$ cat config.mk
export PLATFORM = ihp-sg13g2
export DESIGN_NAME = sd_data_xfer_ctrl
export DESIGN_NICKNAME = d
export VERILOG_FILES = /design/src/rtl/sd_data_xfer_ctrl.sv
export SDC_FILE = /design/constraint.sdc
export NUM_CORES = 1
export LEC_CHECK = 0
export BUFFER_PORTS_ARGS = -buffer_cell sg13g2_buf_2
export CORE_MARGIN = 30
export CORE_UTILIZATION = 30
export DETAILED_ROUTE_END_ITERATION = 10
export GPL_TIMING_DRIVEN = 1
export HOLD_SLACK_MARGIN = 0.06
export PLACE_DENSITY = 0.49
export SLEW_MARGIN = 20
export SYNTH_ARGS = -nofsm -noshare
export SYNTH_HDL_FRONTEND = slang
export SYNTH_SLANG_ARGS = --single-unit
$ cat constraint.sdc
create_clock -name sd_clk -period 1.15 [get_ports sd_clk]
set_input_delay 0.115 -clock sd_clk [delete_from_list [all_inputs] [get_ports sd_clk]]
set_output_delay 0.115 -clock sd_clk [all_outputs]
set_load 0.005 [all_outputs]
$ cat src/rtl/sd_data_xfer_ctrl.sv
`default_nettype none
// ============================================================================
// Module   : sd_data_xfer_ctrl
// Purpose  : Multi-block SD data transfer sequencer. It issues one start_dat
//            command to the serial host per block and acknowledges each
//            completed block. A bad CRC or an abort ends the transfer with a
//            stop command. After the last write block it waits for the card
//            to release DAT0 busy.
// Ports    : sd_clk, rst            - clock, synchronous active-high reset
//            start_tx_i/start_rx_i  - one-cycle write/read requests
//            abort_i                - one-cycle abort request
//            blk_cnt_i, timeout_i   - block count and per-block timeout,
//                                     latched when a start is accepted
//            busy_n, transm_complete, crc_ok - status from the serial host
//            start_dat, ack_transfer - commands to the serial host
//            busy_o, done_o         - activity level and end-of-transfer pulse
//            err_*_o                - sticky error flags
//            blk_done_o             - blocks completed with good CRC
// Config   : define SD_DATA_TIMEOUT_EN to build the per-block timeout counter.
//            Without it, timeout_i is unused and err_timeout_o is tied to 0.
// Revision : 1.0 - initial release
// ============================================================================
module sd_data_xfer_ctrl #(
  parameter int TIMEOUT_W = 16,
  parameter int BLK_W     = 8
) (
  input  logic                 sd_clk,
  input  logic                 rst,
  input  logic                 start_tx_i,
  input  logic                 start_rx_i,
  input  logic                 abort_i,
  input  logic [BLK_W-1:0]     blk_cnt_i,
  input  logic [TIMEOUT_W-1:0] timeout_i,
  input  logic                 busy_n,
  input  logic                 transm_complete,
  input  logic                 crc_ok,
  output logic [1:0]           start_dat,
  output logic                 ack_transfer,
  output logic                 busy_o,
  output logic                 done_o,
  output logic                 err_crc_o,
  output logic                 err_timeout_o,
  output logic                 err_abort_o,
  output logic [BLK_W-1:0]     blk_done_o
);

  typedef enum logic [2:0] {
    S_IDLE      = 3'd0,
    S_START     = 3'd1,
    S_ACTIVE    = 3'd2,
    S_ACK       = 3'd3,
    S_WAIT_BUSY = 3'd4,
    S_STOP      = 3'd5,
    S_DONE      = 3'd6
  } state_t;

  state_t           r_state;
  state_t           w_state_nxt;
  logic             r_dir_tx;
  logic [BLK_W-1:0] r_blk_cnt;
  logic             r_crc_ok;
  logic [BLK_W-1:0] w_blk_inc;
  logic             w_accept;
  logic             w_capture;
  logic             w_blk_good;
  logic             w_set_crc;
  logic             w_set_abort;
  logic             w_set_tmo;
  logic             w_tmo_hit;

  // Wraps modulo 2^BLK_W; only the equality test below ends a transfer.
  assign w_blk_inc = blk_done_o + BLK_W'(1);

`ifdef SD_DATA_TIMEOUT_EN
  logic [TIMEOUT_W-1:0] r_timeout;
  logic [TIMEOUT_W-1:0] r_tmo_cnt;
  logic [TIMEOUT_W-1:0] w_tmo_cnt_inc;
  logic                 r_err_tmo;

  assign w_tmo_cnt_inc = r_tmo_cnt + TIMEOUT_W'(1);
  // The counter holds the number of ACTIVE cycles already elapsed, so the
  // limit is reached on the cycle whose increment would equal it.
  assign w_tmo_hit     = (r_state == S_ACTIVE) && (r_timeout != '0) &&
                         (w_tmo_cnt_inc == r_timeout);
  assign err_timeout_o = r_err_tmo;

  always_ff @(posedge sd_clk) begin
    if (rst) begin
      r_timeout <= '0;
      r_tmo_cnt <= '0;
      r_err_tmo <= 1'b0;
    end else begin
      if (w_accept) begin
        r_timeout <= timeout_i;
        r_err_tmo <= 1'b0;
      end
      if (w_set_tmo) begin
        r_err_tmo <= 1'b1;
      end
      // Held at zero outside ACTIVE, so every entry starts a fresh count.
      if (r_state == S_ACTIVE) begin
        r_tmo_cnt <= w_tmo_cnt_inc;
      end else begin
        r_tmo_cnt <= '0;
      end
    end
  end
`else
  logic w_unused_timeout;

  assign w_unused_timeout = ^timeout_i;
  assign w_tmo_hit        = 1'b0;
  assign err_timeout_o    = 1'b0;
`endif

  // State register
  always_ff @(posedge sd_clk) begin
    if (rst) begin
      r_state <= S_IDLE;
    end else begin
      r_state <= w_state_nxt;
    end
  end

  // Next-state logic and datapath strobes
  always_comb begin
    w_state_nxt = r_state;
    w_accept    = 1'b0;
    w_capture   = 1'b0;
    w_blk_good  = 1'b0;
    w_set_crc   = 1'b0;
    w_set_abort = 1'b0;
    w_set_tmo   = 1'b0;
    case (r_state)
      S_IDLE: begin
        if (start_tx_i || start_rx_i) begin
          w_accept    = 1'b1;
          w_state_nxt = (blk_cnt_i == '0) ? S_DONE : S_START;
        end
      end
      S_START: begin
        if (abort_i) begin
          w_set_abort = 1'b1;
          w_state_nxt = S_STOP;
        end else begin
          w_state_nxt = S_ACTIVE;
        end
      end
      S_ACTIVE: begin
        // Abort beats a completing block; a completing block beats expiry.
        if (abort_i) begin
          w_set_abort = 1'b1;
          w_state_nxt = S_STOP;
        end else if (transm_complete) begin
          w_capture   = 1'b1;
          w_state_nxt = S_ACK;
        end else if (w_tmo_hit) begin
          w_set_tmo   = 1'b1;
          w_state_nxt = S_STOP;
        end
      end
      S_ACK: begin
        if (abort_i) begin
          w_set_abort = 1'b1;
          w_state_nxt = S_STOP;
        end else if (!r_crc_ok) begin
          w_set_crc   = 1'b1;
          w_state_nxt = S_STOP;
        end else begin
          w_blk_good = 1'b1;
          if (w_blk_inc == r_blk_cnt) begin
            w_state_nxt = r_dir_tx ? S_WAIT_BUSY : S_DONE;
          end else begin
            w_state_nxt = S_START;
          end
        end
      end
      S_WAIT_BUSY: begin
        if (abort_i) begin
          w_set_abort = 1'b1;
          w_state_nxt = S_STOP;
        end else if (busy_n) begin
          w_state_nxt = S_DONE;
        end
      end
      S_STOP:  w_state_nxt = S_DONE;
      S_DONE:  w_state_nxt = S_IDLE;
      default: w_state_nxt = S_IDLE;
    endcase
  end

  // Moore outputs
  always_comb begin
    start_dat    = 2'b00;
    ack_transfer = 1'b0;
    done_o       = 1'b0;
    case (r_state)
      S_START: start_dat    = r_dir_tx ? 2'b01 : 2'b10;
      S_ACK:   ack_transfer = 1'b1;
      S_STOP:  start_dat    = 2'b11;
      S_DONE:  done_o       = 1'b1;
      default: start_dat    = 2'b00;
    endcase
  end

  assign busy_o = (r_state != S_IDLE);

  // Transfer context, block progress and sticky error flags
  always_ff @(posedge sd_clk) begin
    if (rst) begin
      r_dir_tx    <= 1'b0;
      r_blk_cnt   <= '0;
      r_crc_ok    <= 1'b0;
      blk_done_o  <= '0;
      err_crc_o   <= 1'b0;
      err_abort_o <= 1'b0;
    end else begin
      if (w_accept) begin
        r_dir_tx    <= start_tx_i;
        r_blk_cnt   <= blk_cnt_i;
        blk_done_o  <= '0;
        err_crc_o   <= 1'b0;
        err_abort_o <= 1'b0;
      end
      if (w_capture) begin
        r_crc_ok <= crc_ok;
      end
      if (w_blk_good) begin
        blk_done_o <= w_blk_inc;
      end
      if (w_set_crc) begin
        err_crc_o <= 1'b1;
      end
      if (w_set_abort) begin
        err_abort_o <= 1'b1;
      end
    end
  end

endmodule
`default_nettype wire

## Word level (Yosys, flattened, before mapping)

Index checks and enable logic that the tools add are counted.

| storage, ports and cells | value |
|---|---|
| register bits after elaboration | 23 |
| word-level logic and storage cells | 61 |
| output and inout bits | 16 |
| memories kept | 0 |
| bits in read-only memories | 0 |
| memory bits (writable) | 0 |
| latch bits | 0 |
| bits of input ports | 32 |

| cells by class | value |
|---|---|
| eq/ne operators | 10 |
| muxes and demuxes | 34 |
| bitwise logic cells | 0 |
| $lt $le $gt $ge | 0 |
| shift operators | 0 |
| add/subtract/negate cells | 1 |
| $mul | 0 |
| divide/modulo/power cells | 0 |
| reduce and logical (&&, ||, !) cells | 9 |

Operator list:

| kind | number |
|---|---|
| two-way mux 3 bit | 10 |
| two-way mux 1 bit | 18 |
| one-hot mux 3 bit (6 select lines) | 1 |
| two-way mux 8 bit | 2 |
| equality test 3 bit, second input constant | 3 |
| adder 8 x 1 -> 8 bit, second input constant | 1 |
| equality test 8 bit | 1 |
| logical NOT 8 bit | 1 |
| equality test 3 x 2 -> 1 bit, second input constant | 2 |
| inequality test 3 bit, second input constant | 2 |
| nonzero test 2 bit | 3 |
| two-way mux 2 bit | 2 |
| one-hot mux 2 bit (2 select lines) | 1 |
| OR reduction 4 bit | 1 |
| equality test 3 x 1 -> 1 bit, second input constant | 1 |
| logical NOT 3 bit | 1 |
| AND reduction 3 bit | 1 |
| nonzero test 3 bit | 1 |
| inequality test 2 bit, second input constant | 1 |
| logical OR 1 bit | 1 |

## Logic depth before layout (Yosys ltp)

Gate-level depths: netlist (run 1).

| depth | value |
|---|---|
| word-level depth | 6 |
| depth in mapped cells | 8 |
| mapped depth without buffers | 6 |

## Worst setup path after synthesis (run 1)

OpenSTA, ideal clock, no wires.

| timing | value |
|---|---|
| path kind | register -> register |
| from | register blk_done_o[1] |
| to | register r_state[2] |
| stages on the path, launching flop included | 7 |
| data required time | 1.012 ns |
| library setup time | 0.138 ns |
| period minus slack after synthesis | 1.312 ns |
| slack | -0.162 ns |
| data arrival time | 1.173 ns |
| path buffers | 0 |
| path through | dfrbpq_1 nand4_1 or2_1 mux2_1 a221oi_1 o21ai_1 a221oi_1 |

| between the ends | value |
|---|---|
| cells in the longest elaborated chain, start to end | 6 |

Ends and longest elaborated chain:

| item | RTL line | source |
|---|---|---|
| from (decl) | 44 | `output logic [BLK_W-1:0] blk_done_o` |
| from (signal assigned) | 229 | `blk_done_o <= w_blk_inc;` |
| adder 8 x 1 -> 8 bit | 72 | `assign w_blk_inc = blk_done_o + BLK_W'(1);` |
| equality test 8 bit | 171 | `if (w_blk_inc == r_blk_cnt) begin` |
| two-way mux 3 bit | 171 |  |
| two-way mux 3 bit | 166 | `end else if (!r_crc_ok) begin` |
| two-way mux 3 bit | 163 | `if (abort_i) begin` |
| one-hot mux 3 bit (6 select lines) | 134 | `case (r_state)` |
| to (signal assigned) | 121 | `r_state <= w_state_nxt;` |
| to (decl) | 57 | `state_t r_state;` |

Every way passes these cells.
A chain may end at the register's enable or synchronous reset.

## Worst setup path after layout (run 1)

| timing | value |
|---|---|
| from | register blk_done_o[2] |
| to | register r_state[2] |

The elaborated chain is that of the path after synthesis.

==> results.rst, run 1 <==
.. list-table::
   :header-rows: 1

   * - Metric
     - Value
   * - Most frequently used flop master after synthesis
     - sg13g2_dfrbpq_1
   * - Die Ht
     - ~160 um
   * - Standby leakage power
     - between 300 and 400 nW
   * - Hold buffer count at cts
     - 0
   * - Number of tap instances
     - 0
   * - Pins over their fanout limit
     - 0
   * - Peak Freq
     - between 700 and 800 MHz
   * - Metal4 usage
     - 0
   * - First drt pass iteration count
     - 4
   * - Largest fanout of any net on the critical path
     - 3
   * - Maximum number of pins on one net before global-route repair
     - 9
   * - Cells taking the most area after synthesis
     - sg13g2_dfrbpq_1 (42%), sg13g2_a21oi_1 (8.7%), sg13g2_nand2_1 (7.0%)
   * - Number of nets with antenna violations after detailed routing
     - 0
   * - Inserted Diodes
     - 0
   * - Number of top-level pins
     - 48
   * - Worst Reg2Reg Path Length in Cells
     - 8
   * - Largest stage delay on the critical path
     - around 0.20 ns
   * - Portion of the post-synthesis area used by sequential elements
     - 0.415
   * - Number of nets at the end of the flow
     - between 300 and 400
   * - Post-route DRC violation count
     - 0
   * - Post-synthesis register bit count
     - 23
   * - Overall routing resource usage
     - 0.0367
   * - Count of H-tree levels built during CTS
     - 2
   * - Floorplan core area
     - roughly 8900 um^2
   * - Placer congestion estimate
     - approximately 0.5
   * - Detailed router's first-iteration violation count
     - between 70 and 80
   * - Crit path max-delay family
     - compound AO/OA/AOI/OAI gates
   * - Number of max-slew violations in the final report
     - 0
   * - Number of vias in the routed layout
     - about 1500
   * - Die footprint
     - roughly 24000 um^2
   * - Post-synthesis instance total
     - approximately 200
   * - Final setup violation count
     - 3
   * - Required time of the critical path
     - approximately 1.2 ns
   * - Initial cell density of the core
     - 0.304
   * - Run status
     - finished with violations
   * - Cell with the largest stage delay on the worst path
     - sg13g2_dfrbpq_2
   * - Global-route congestion overflow total
     - 0
   * - CTS tree
     - done
   * - DP Wirelength
     - around 5.2 mm
   * - Number of antenna violations at the first check in global routing
     - 0
   * - Most used routing layer
     - Metal2
   * - Final worst clock skew
     - approximately 0.010 ns
   * - Clock insertion delay at the later pin of the skew report
     - 0.20 ns
   * - Cell depth of the worst hold path
     - 2
   * - Detailed-route vias per instance
     - about 5.3
   * - Post-layout utilization of the core
     - 0.394
   * - Total Routed Length
     - 6.25 mm
   * - Max clock buf depth
     - 2
   * - Routed wire per std cell
     - 21.5 um
   * - Number of warnings reported in the yosys synthesis log
     - 1
   * - Violations in the final reports
     - setup timing
   * - Sink Count
     - 23
   * - Sum of negative setup slack
     - -0.291 ns
   * - Metal3 routing resource usage after global routing
     - 0.0622
   * - Port bufs
     - 30
   * - Series of cell instances along the critical path
     - nand4_1 -> buf_2 -> or2_1 -> mux2_1 -> a221oi_1 -> buf_2 -> o21ai_1 -> a221oi_1
   * - Area share of the leading cell type in the synthesized netlist
     - 0.415
   * - Leading post-synthesis cells by instance count
     - sg13g2_a21oi_1 (26), sg13g2_nand2_1 (26), sg13g2_dfrbpq_1 (23)
   * - Count of buffer and inverter cells on the critical path
     - 2
   * - Area Growth Syn to Fin
     - 29.5%
   * - CTS Root Cell
     - sg13g2_buf_4
   * - Clock-pin transition on the worst setup and hold timing paths
     - 0.05 ns
   * - Kind of end point of the critical path
     - flip-flop
   * - Crit share post-route
     - 1.11
   * - Setup crit start kind
     - flip-flop
   * - Actual transition at the worst max-transition pin
     - 0.258 ns
   * - Synthesized cell area
     - between 2000 and 3000 um^2
   * - Yosys cell types
     - 31
   * - Final critical delay including setup and external delays
     - approximately 1.3 ns
   * - Total power per unit cell area
     - 713 nW/um^2
   * - Category of the most critical setup path
     - reg2reg
   * - Hold/Removal Path Class
     - in2reg
   * - Total CTS buffers
     - 5
   * - Relative max-transition margin
     - 0.897
   * - Worst voltage drop across the vdd grid
     - approximately 9100 uV
   * - Share of post-route cells with drive strength above 1
     - 0.179
   * - Max-Cap Viols
     - 0
   * - Dominant cell type by area after synthesis
     - sg13g2_dfrbpq_1
   * - Per-instance average area after synthesis
     - between 10 and 15 um^2
   * - Number of global-route vias before repair
     - ~1600
   * - Number of hold violations in the final report
     - 0
   * - Global-route wire length before repair
     - just under 10 mm
   * - Fill cells
     - ~620
   * - Crit. path cell count
     - 8
   * - Total number of placement rows
     - 25
   * - Data arrival, critical path
     - between 1 and 1.5 ns
   * - RSZ-0062 raised after global routing
     - true
   * - Die Width
     - roughly 160 um
   * - Grt Metal2 use
     - 0.0869
   * - Setup ws final
     - -0.129 ns
==> cell type report <==
cell class                      instances  area (um^2)  share of cell area
Timing Repair Buffer                   74          621               0.176
Clock inverter                          1         5.44             0.00155
Multi-Input combinational cell        149         1420               0.405
Inverter                               13         70.8              0.0201
Sequential cell                        23         1130               0.322
Tie cell                               24          174              0.0495
Clock buffer                            7         87.1              0.0248
==> final timing paths <==
kind                               startpoint       endpoint  slack, ns
worst max register to register  blk_done_o[2]     r_state[2]      -0.13
worst min register to register   r_blk_cnt[0]   r_blk_cnt[0]       0.31
worst min-delay path                      rst  blk_done_o[7]       0.09
worst max-delay path            blk_done_o[2]     r_state[2]      -0.13
==> power breakdown <==
part | switching, mW | internal [mW]
clock network | 0.191 | 0.183
logic | 0.423 | 0.343
registers | 0.0949 | 1.27
==> layer usage <==
metal	up-vias	routed length (um)
Metal1	858	-
Metal2	674	3200
Metal3	14	2970
Metal4	2	70
Metal5	-	8
==> layout by cell type (no fill, tap or decap), drive strengths merged <==
master / Yosys / layout
xnor2: 3 / 3
o21ai: 12 / 12
a22oi: 7 / 7
nand2: 26 / 26
nand3b: 3 / 3
and3: 2 / 2
nand3: 6 / 6
or3: 2 / 2
and2: 1 / 1
tielo: 1 / 1
nor3: 10 / 10
inv: 13 / 14
buf: 9 / 81
nand2b: 3 / 3
a21o: 3 / 3
tiehi: 1 / 23
or2: 1 / 1
a21oi: 26 / 26
mux2: 3 / 3
nor2b: 10 / 10
nor4: 3 / 3
nor2: 19 / 19
xor2: 3 / 3
dfrbpq: 23 / 23
nand4: 3 / 3
a221oi: 3 / 3
==> per-stage QoR <==
stage          total power, mW  cell area [um^2]  hold WS, ns  setup slack, ns  instances
6_report                  2.51              3520       0.0868           -0.129        291
5_1_grt                   2.67              3520       0.0739           -0.259        291
4_1_cts                   2.53              3500       0.0762           -0.106        290
3_5_place_dp              2.14              3360        0.293           -0.197        279
3_3_place_gp              2.14              3360        0.293           -0.121        279
2_1_floorplan             1.87              2880        0.221           -0.132        218
==> cell families after synthesis <==
family,synth area share
AND/OR/NAND/NOR,0.283
AO/OA/AOI/OAI,0.185
flip-flops,0.415
buffers and inverters,0.0595
XOR/XNOR,0.0321
multiplexers,0.0201
other,0.00535
==> flip-flops by register name, indices dropped and copies added (netlist names) <==
signal	cells
r_crc_ok	1
blk_done_o	8
err_crc_o	1
err_abort_o	1
r_state	3
r_dir_tx	1
r_blk_cnt	8
==> repair_timing <==
item / in CTS / in global routing
resized for setup: 6 / 3
pin swaps: 5 / 4
setup buffers: 4 / 1
setup endpoints to repair: 3 / 16
No activity file was read; power rests on OpenSTA's default activity.
==> run 2, diff against run 1 <==
--- a/config.mk
+++ b/config.mk
@@ -7,4 +7,5 @@
 export LEC_CHECK = 0
 export BUFFER_PORTS_ARGS = -buffer_cell sg13g2_buf_2
+export CAP_MARGIN = 20
 export CORE_MARGIN = 30
 export CORE_UTILIZATION = 30
==> constraint.sdc (replaced) <==
create_clock -name sd_clk -period 1.15 [get_ports sd_clk]
set_input_delay 0.2875 -clock sd_clk [delete_from_list [all_inputs] [get_ports sd_clk]]
set_output_delay 0.2875 -clock sd_clk [all_outputs]
set_load 0.005 [all_outputs]
==> run 2 against run 1 <==
- the flow still finishes with violations (setup timing)
- critical path type unchanged
- power up 1.4%
- cell area increased by 3.0%
- clock power shrank 1%
- wire length increased by 1.7%
- hold slack better by 0.18 ns
- clock skew fell by 0.0054 ns
- setup slack worse by 0.066 ns
==> results.rst, run 2 (synthesized netlist as in run 1, its figures left out) <==
.. list-table::
   :header-rows: 1

   * - Metric
     - Value
   * - Number of hold violations in the final report
     - 0
   * - Number of top-level pins
     - 48
   * - WL Metal3
     - about 3 mm
   * - Final setup violation count
     - 3
   * - Cell depth of the worst hold path
     - 3
   * - Peak Freq
     - between 700 and 800 MHz
   * - Routed wire per std cell
     - ~21 um
   * - Total CTS buffers
     - 5
   * - Routed wire length on Metal4
     - about 25 um
   * - Port bufs
     - 30
   * - Actual transition at the worst max-transition pin
     - approximately 0.21 ns
   * - Largest registers
     - blk_done_o x8, r_blk_cnt x8, r_state x3
   * - Inserted Diodes
     - 0
   * - Violations in the final reports
     - setup timing
   * - Commonest non-fill, non-tap cell in the layout
     - sg13g2_buf_1
   * - Number of antenna violations at the first check in global routing
     - 0
   * - Total number of placement rows
     - 25
   * - Detailed router's first-iteration violation count
     - 50
   * - Share of post-route cells with drive strength above 1
     - 0.196
   * - Count of H-tree levels built during CTS
     - 2
   * - Total routed wire length on the Metal2 layer
     - 3.27 mm
   * - Placed standard-cell area
     - roughly 3500 um^2
   * - Global-route congestion overflow total
     - 0
   * - DP Wirelength
     - roughly 5.2 mm
   * - Pins over their fanout limit
     - 0
   * - Global-route wire length before repair
     - ~10 mm
   * - Clock-pin transition on the worst setup and hold timing paths
     - 0.05 ns
   * - Required time of the critical path
     - 1.20 ns
   * - Maximum number of pins on one net before global-route repair
     - 9
   * - Number of tap instances
     - 0
   * - Overall routing resource usage
     - 0.0380
   * - Number of vias in the routed layout
     - 1557
   * - Setup crit start kind
     - flip-flop
   * - CTS Root Cell
     - sg13g2_buf_4
   * - Flop2flop setup slack
     - -0.19 ns
   * - CTS tree
     - done
   * - Worst Reg2Reg Path Length in Cells
     - 8
   * - Detailed-route vias per instance
     - a little over 5
   * - Reg2Reg Capture Point
     - r_state[2]
   * - Launch point of the worst hold path
     - crc_ok
   * - Standby leakage power
     - 339 nW
   * - Area Growth Syn to Fin
     - 33.5%
   * - Sink Count
     - 23
   * - Number of nets with antenna violations after detailed routing
     - 0
   * - RSZ-0062 raised after global routing
     - true
   * - Die Width
     - between 150 and 200 um
   * - Number of max-slew violations in the final report
     - 0
   * - Fill cells
     - slightly above 600
   * - Largest fanout of any net on the critical path
     - 4
   * - Finished Cell Area
     - between 3000 and 4000 um^2
   * - Initial cell density of the core
     - 0.304
   * - Hold buffer count at cts
     - 0
   * - Launch point of the worst reg-to-reg path
     - blk_done_o[3]
   * - WHS Endpoint
     - r_crc_ok
   * - Relative max-transition margin
     - 0.918
   * - Data arrival, critical path
     - approximately 1.4 ns
   * - Run status
     - finished with violations
   * - Clock insertion delay at the later pin of the skew report
     - roughly 0.19 ns
   * - Category of the most critical setup path
     - reg2reg
   * - Post-layout utilization of the core
     - 0.405
   * - Final critical delay including setup and external delays
     - 1.34 ns
   * - Max-Cap Viols
     - 0
   * - Kind of end point of the critical path
     - flip-flop
   * - Die Ht
     - about 160 um
   * - Final instance count without filler cells
     - between 300 and 400
   * - First drt pass iteration count
     - 4
   * - Die footprint
     - ~24000 um^2
   * - Placed insts
     - a little under 300
   * - Hold/Removal Path Class
     - in2reg
   * - Setup ws final
     - -0.194 ns
   * - Commonest cells after routing, fill and taps aside
     - sg13g2_buf_1 (45), sg13g2_buf_2 (36), sg13g2_nand2_1 (26), sg13g2_a21oi_1 (24), sg13g2_tiehi (23)
   * - Final worst clock skew
     - around 0.0046 ns
   * - Total Routed Length
     - around 6.4 mm
   * - Launch point of the worst path
     - blk_done_o[3]
   * - Floorplan core area
     - roughly 8900 um^2
   * - Worst voltage drop across the vdd grid
     - roughly 8200 uV
   * - Total power per unit cell area
     - roughly 700 nW/um^2
   * - Placer congestion estimate
     - 0.513
   * - Number of global-route vias before repair
     - 1660
   * - Crit share post-route
     - 1.17
   * - Number of nets at the end of the flow
     - roughly 330
   * - Max clock buf depth
     - 2
   * - Post-route DRC violation count
     - 0
[run 2: cell types whose count changed in the layout (fill, tap and decap cells not counted), sizes merged]
cell,previous run,this run
buf,81,91
[run 2: power by group]
part | internal [mW] | switching, mW
sequential | 1.28 | 0.0933
clock | 0.183 | 0.186
combinational | 0.369 | 0.431
[run 2: cell type report]
class	count	area (um^2)	share of cell area
tie	24	174	0.0481
multi-input combinational	149	1440	0.397
clock inverter	1	5.44	0.00150
inverter	13	70.8	0.0195
sequential	23	1140	0.314
clock buffer	7	87.1	0.0240
timing repair buffer	84	711	0.196
[run 2: worst max-delay path: stages, from the launching register on]
cell	delay (ns)
sg13g2_dfrbpq_2	0.19
sg13g2_nand4_1	0.14
sg13g2_buf_4	0.11
sg13g2_or2_1	0.12
sg13g2_mux2_1	0.13
sg13g2_a221oi_1	0.18
sg13g2_buf_2	0.13
sg13g2_o21ai_1	0.07
sg13g2_a221oi_1	0.13
[run 2: stage by stage]
stage	setup WS, ns	total power, mW	hold slack [ns]	setup TNS, ns
finish	-0.194	2.54	0.267	-0.439
global route	-0.333	2.70	0.250	-0.777
CTS	-0.227	2.55	0.257	-0.550
detailed placement	-0.210	2.16	0.307	-0.481
global placement	-0.186	2.16	0.300	-0.420
floorplan	-0.132	1.87	0.285	-0.304
[run 2: repair_timing]
item	4_1_cts	5_1_grt
endpoints found under the setup margin	6	10
pin swaps	3	6
resized for setup	1	12
setup buffers	3	2
[run 2: per-layer routing]
metal   track usage  part of all wire
Metal2       0.0867              0.51
Metal3       0.0672              0.48
Metal4            0            0.0039
Metal5            0                 0
[run 2: worst max-delay path by stage]
stage                 endpoint  slack, ns  cells after the start
floorplan           r_state[2]      -0.13                      7
CTS                 r_state[2]      -0.23                      8
global placement    r_state[2]      -0.19                      8
detailed placement  r_state[2]      -0.21                      8
finish              r_state[2]      -0.19                      8
global route        r_state[2]      -0.33                      8
==> run 3, diff against run 2 <==
- GPL_TIMING_DRIVEN: 1 -> 0
==> run 3 against run 2 <==
- the flow still finishes with violations (setup timing)
- register-to-register slack gained 0.03 ns
- clock power grew 4%
- sequential cell count is the same
- clock-buffer cell count is the same
- cell area shrank 1.6%
- clock skew grew 0.0031 ns
- combinational power grew 7.1%
- largest power group unchanged
==> results.rst, run 3 (synthesized netlist as in run 1, its figures left out) <==
.. list-table::
   :header-rows: 1

   * - Metric
     - Value
   * - Category of the most critical setup path
     - reg2reg
   * - Crit share post-route
     - 1.14
   * - Sum of negative setup slack
     - -0.399 ns
   * - Die footprint
     - about 24000 um^2
   * - Largest registers
     - blk_done_o x8, r_blk_cnt x8, r_state x3
   * - Reg power frac
     - 0.524
   * - Total routed wire length on the Metal2 layer
     - 3.45 mm
   * - Number of hold violations in the final report
     - 0
   * - Hold buffer count at cts
     - 0
   * - NetSw
     - 0.739 mW
   * - Final instance count without filler cells
     - about 290
   * - Number of antenna violations at the first check in global routing
     - 0
   * - Routed wire per std cell
     - approximately 23 um
   * - Switching Fraction
     - 0.284
   * - Data arrival, critical path
     - ~1.4 ns
   * - Number of top-level pins
     - 48
   * - Number of max-slew violations in the final report
     - 0
   * - Clock-pin transition on the worst setup and hold timing paths
     - around 0.050 ns
   * - Sink Count
     - 23
   * - Part of the power in combinational logic
     - 0.329
   * - Global-route congestion overflow total
     - 0
   * - Relative max-transition margin
     - 0.857
   * - Final setup violation count
     - 3
   * - Total CTS buffers
     - 5
   * - Inserted Diodes
     - 0
   * - Actual transition at the worst max-transition pin
     - around 0.36 ns
   * - Number of nets at the end of the flow
     - around 320
   * - CTS tree
     - done
   * - Number of tap instances
     - 0
   * - Share of post-route cells with drive strength above 1
     - 0.245
   * - Post-route DRC violation count
     - 0
   * - Number of vias in the routed layout
     - about 1600
   * - Post-layout utilization of the core
     - 0.399
   * - Number of global-route vias before repair
     - 1597
   * - Violations in the final reports
     - setup timing
   * - Clock insertion delay at the later pin of the skew report
     - around 0.20 ns
   * - Max clock buf depth
     - 2
   * - Pins over their fanout limit
     - 0
   * - Floorplan core area
     - ~9000 um^2
   * - Commonest cells after routing, fill and taps aside
     - sg13g2_buf_2 (41), sg13g2_a21oi_1 (26), sg13g2_buf_1 (25), sg13g2_nand2_1 (24), sg13g2_tiehi (23)
   * - Area Growth Syn to Fin
     - 31.4%
   * - Setup crit start kind
     - flip-flop
   * - Commonest non-fill, non-tap cell in the layout
     - sg13g2_buf_2
   * - Max-Cap Viols
     - 0
   * - Overall routing resource usage
     - 0.0382
   * - Worst Hold Margin
     - 0.260 ns
   * - Final worst clock skew
     - around 0.0077 ns
   * - WL Metal3
     - just over 3 mm
   * - Detailed router's first-iteration violation count
     - 44
   * - Total power per unit cell area
     - 730 nW/um^2
   * - Peak Freq
     - 760 MHz
   * - Global-route wire length before repair
     - ~10 mm
   * - First drt pass iteration count
     - 4
   * - Setup ws final
     - -0.165 ns
   * - Worst setup timing slack at the placement stage
     - -0.408 ns
   * - Share of power burned in the clock network
     - 0.147
   * - Maximum number of pins on one net before global-route repair
     - 9
   * - Worst voltage drop across the vdd grid
     - approximately 8800 uV
   * - Total Routed Length
     - roughly 6.6 mm
   * - Total number of placement rows
     - 25
   * - Routed wire length on Metal4
     - around 55 um
   * - Hold/Removal Path Class
     - in2reg
   * - Run status
     - finished with violations
   * - Initial cell density of the core
     - 0.304
   * - Kind of end point of the critical path
     - flip-flop
   * - CTS Root Cell
     - sg13g2_buf_4
   * - Port bufs
     - 29
   * - Final critical delay including setup and external delays
     - around 1.3 ns
   * - Placed insts
     - 256
   * - Largest fanout of any net on the critical path
     - 4
   * - RSZ-0062 raised after global routing
     - true
   * - DP Wirelength
     - between 4 and 5 mm
   * - Required time of the critical path
     - approximately 1.2 ns
   * - Internal power summed over all cells
     - ~1.9 mW
   * - Standby leakage power
     - roughly 350 nW
   * - Detailed-route vias per instance
     - 5.43
   * - Count of H-tree levels built during CTS
     - 2
   * - Placer congestion estimate
     - roughly 0.51
   * - Number of nets with antenna violations after detailed routing
     - 0
   * - Die Width
     - roughly 160 um
   * - Die Ht
     - around 160 um
[run 3: cell count changes in the layout (fill, tap and decap cells not counted), moves of 3 or more]
cell / previous run / this run
sg13g2_buf_1: 45 / 25
sg13g2_buf_2: 36 / 41
sg13g2_buf_4: 10 / 7
sg13g2_buf_8: 0 / 3
sg13g2_inv_1: 14 / 11
sg13g2_inv_2: 0 / 3
[run 3: critical path: stages (launching register included)]
cell	delay, ns
sg13g2_dfrbpq_2	0.20
sg13g2_nand4_1	0.13
sg13g2_buf_2	0.12
sg13g2_or2_1	0.12
sg13g2_mux2_1	0.13
sg13g2_a221oi_1	0.17
sg13g2_buf_2	0.14
sg13g2_o21ai_1	0.06
sg13g2_a221oi_1	0.11
[run 3: metrics by stage]
stage          area (um^2)  power [mW]
3_3_place_gp          3150        2.10
2_1_floorplan         2890        1.87
5_1_grt               3570        2.77
4_1_cts               3540        2.60
6_report              3570        2.60
3_5_place_dp          3220        2.12
[run 3: per-layer routing]
metal   GRT usage  part of all wire
Metal5          0                 0
Metal4          0            0.0084
Metal3     0.0650              0.47
Metal2     0.0903              0.52
[run 3: final cells by class]
type,instances,area [um^2]
fill,599,5370
multi-input combinational,149,1450
sequential,23,1140
timing repair buffer,62,584
tie,24,174
clock buffer,7,87.1
inverter,13,76.2
buffer,7,54.4
clock inverter,1,5.44
[run 3: timing repair]
item	in CTS	in global routing
resized for setup	24	7
setup buffers	25	3
endpoints found under the setup margin	25	23
pin swaps	7	6
[run 3: path summary, 6_finish.rpt]
| kind | end | slack (ns) | cells after the start | startpoint |
|---|---|---|---|---|
| worst min register to register | r_blk_cnt[1] | 0.32 | 2 | r_blk_cnt[1] |
| worst min-delay path | r_crc_ok | 0.26 | 3 | crc_ok |
| worst max-delay path | r_state[2] | -0.17 | 8 | blk_done_o[3] |
| worst max register to register | r_state[2] | -0.17 | 8 | blk_done_o[3] |
[run 3: power groups by stage]
stage	logic, mW	clock network, mW	registers, mW
final	0.857	0.382	1.37
after global placement	0.722	0	1.38
after CTS	0.835	0.398	1.36
after detailed placement	0.748	0	1.38
after floorplan	0.525	0	1.35
after global routing	0.960	0.426	1.38
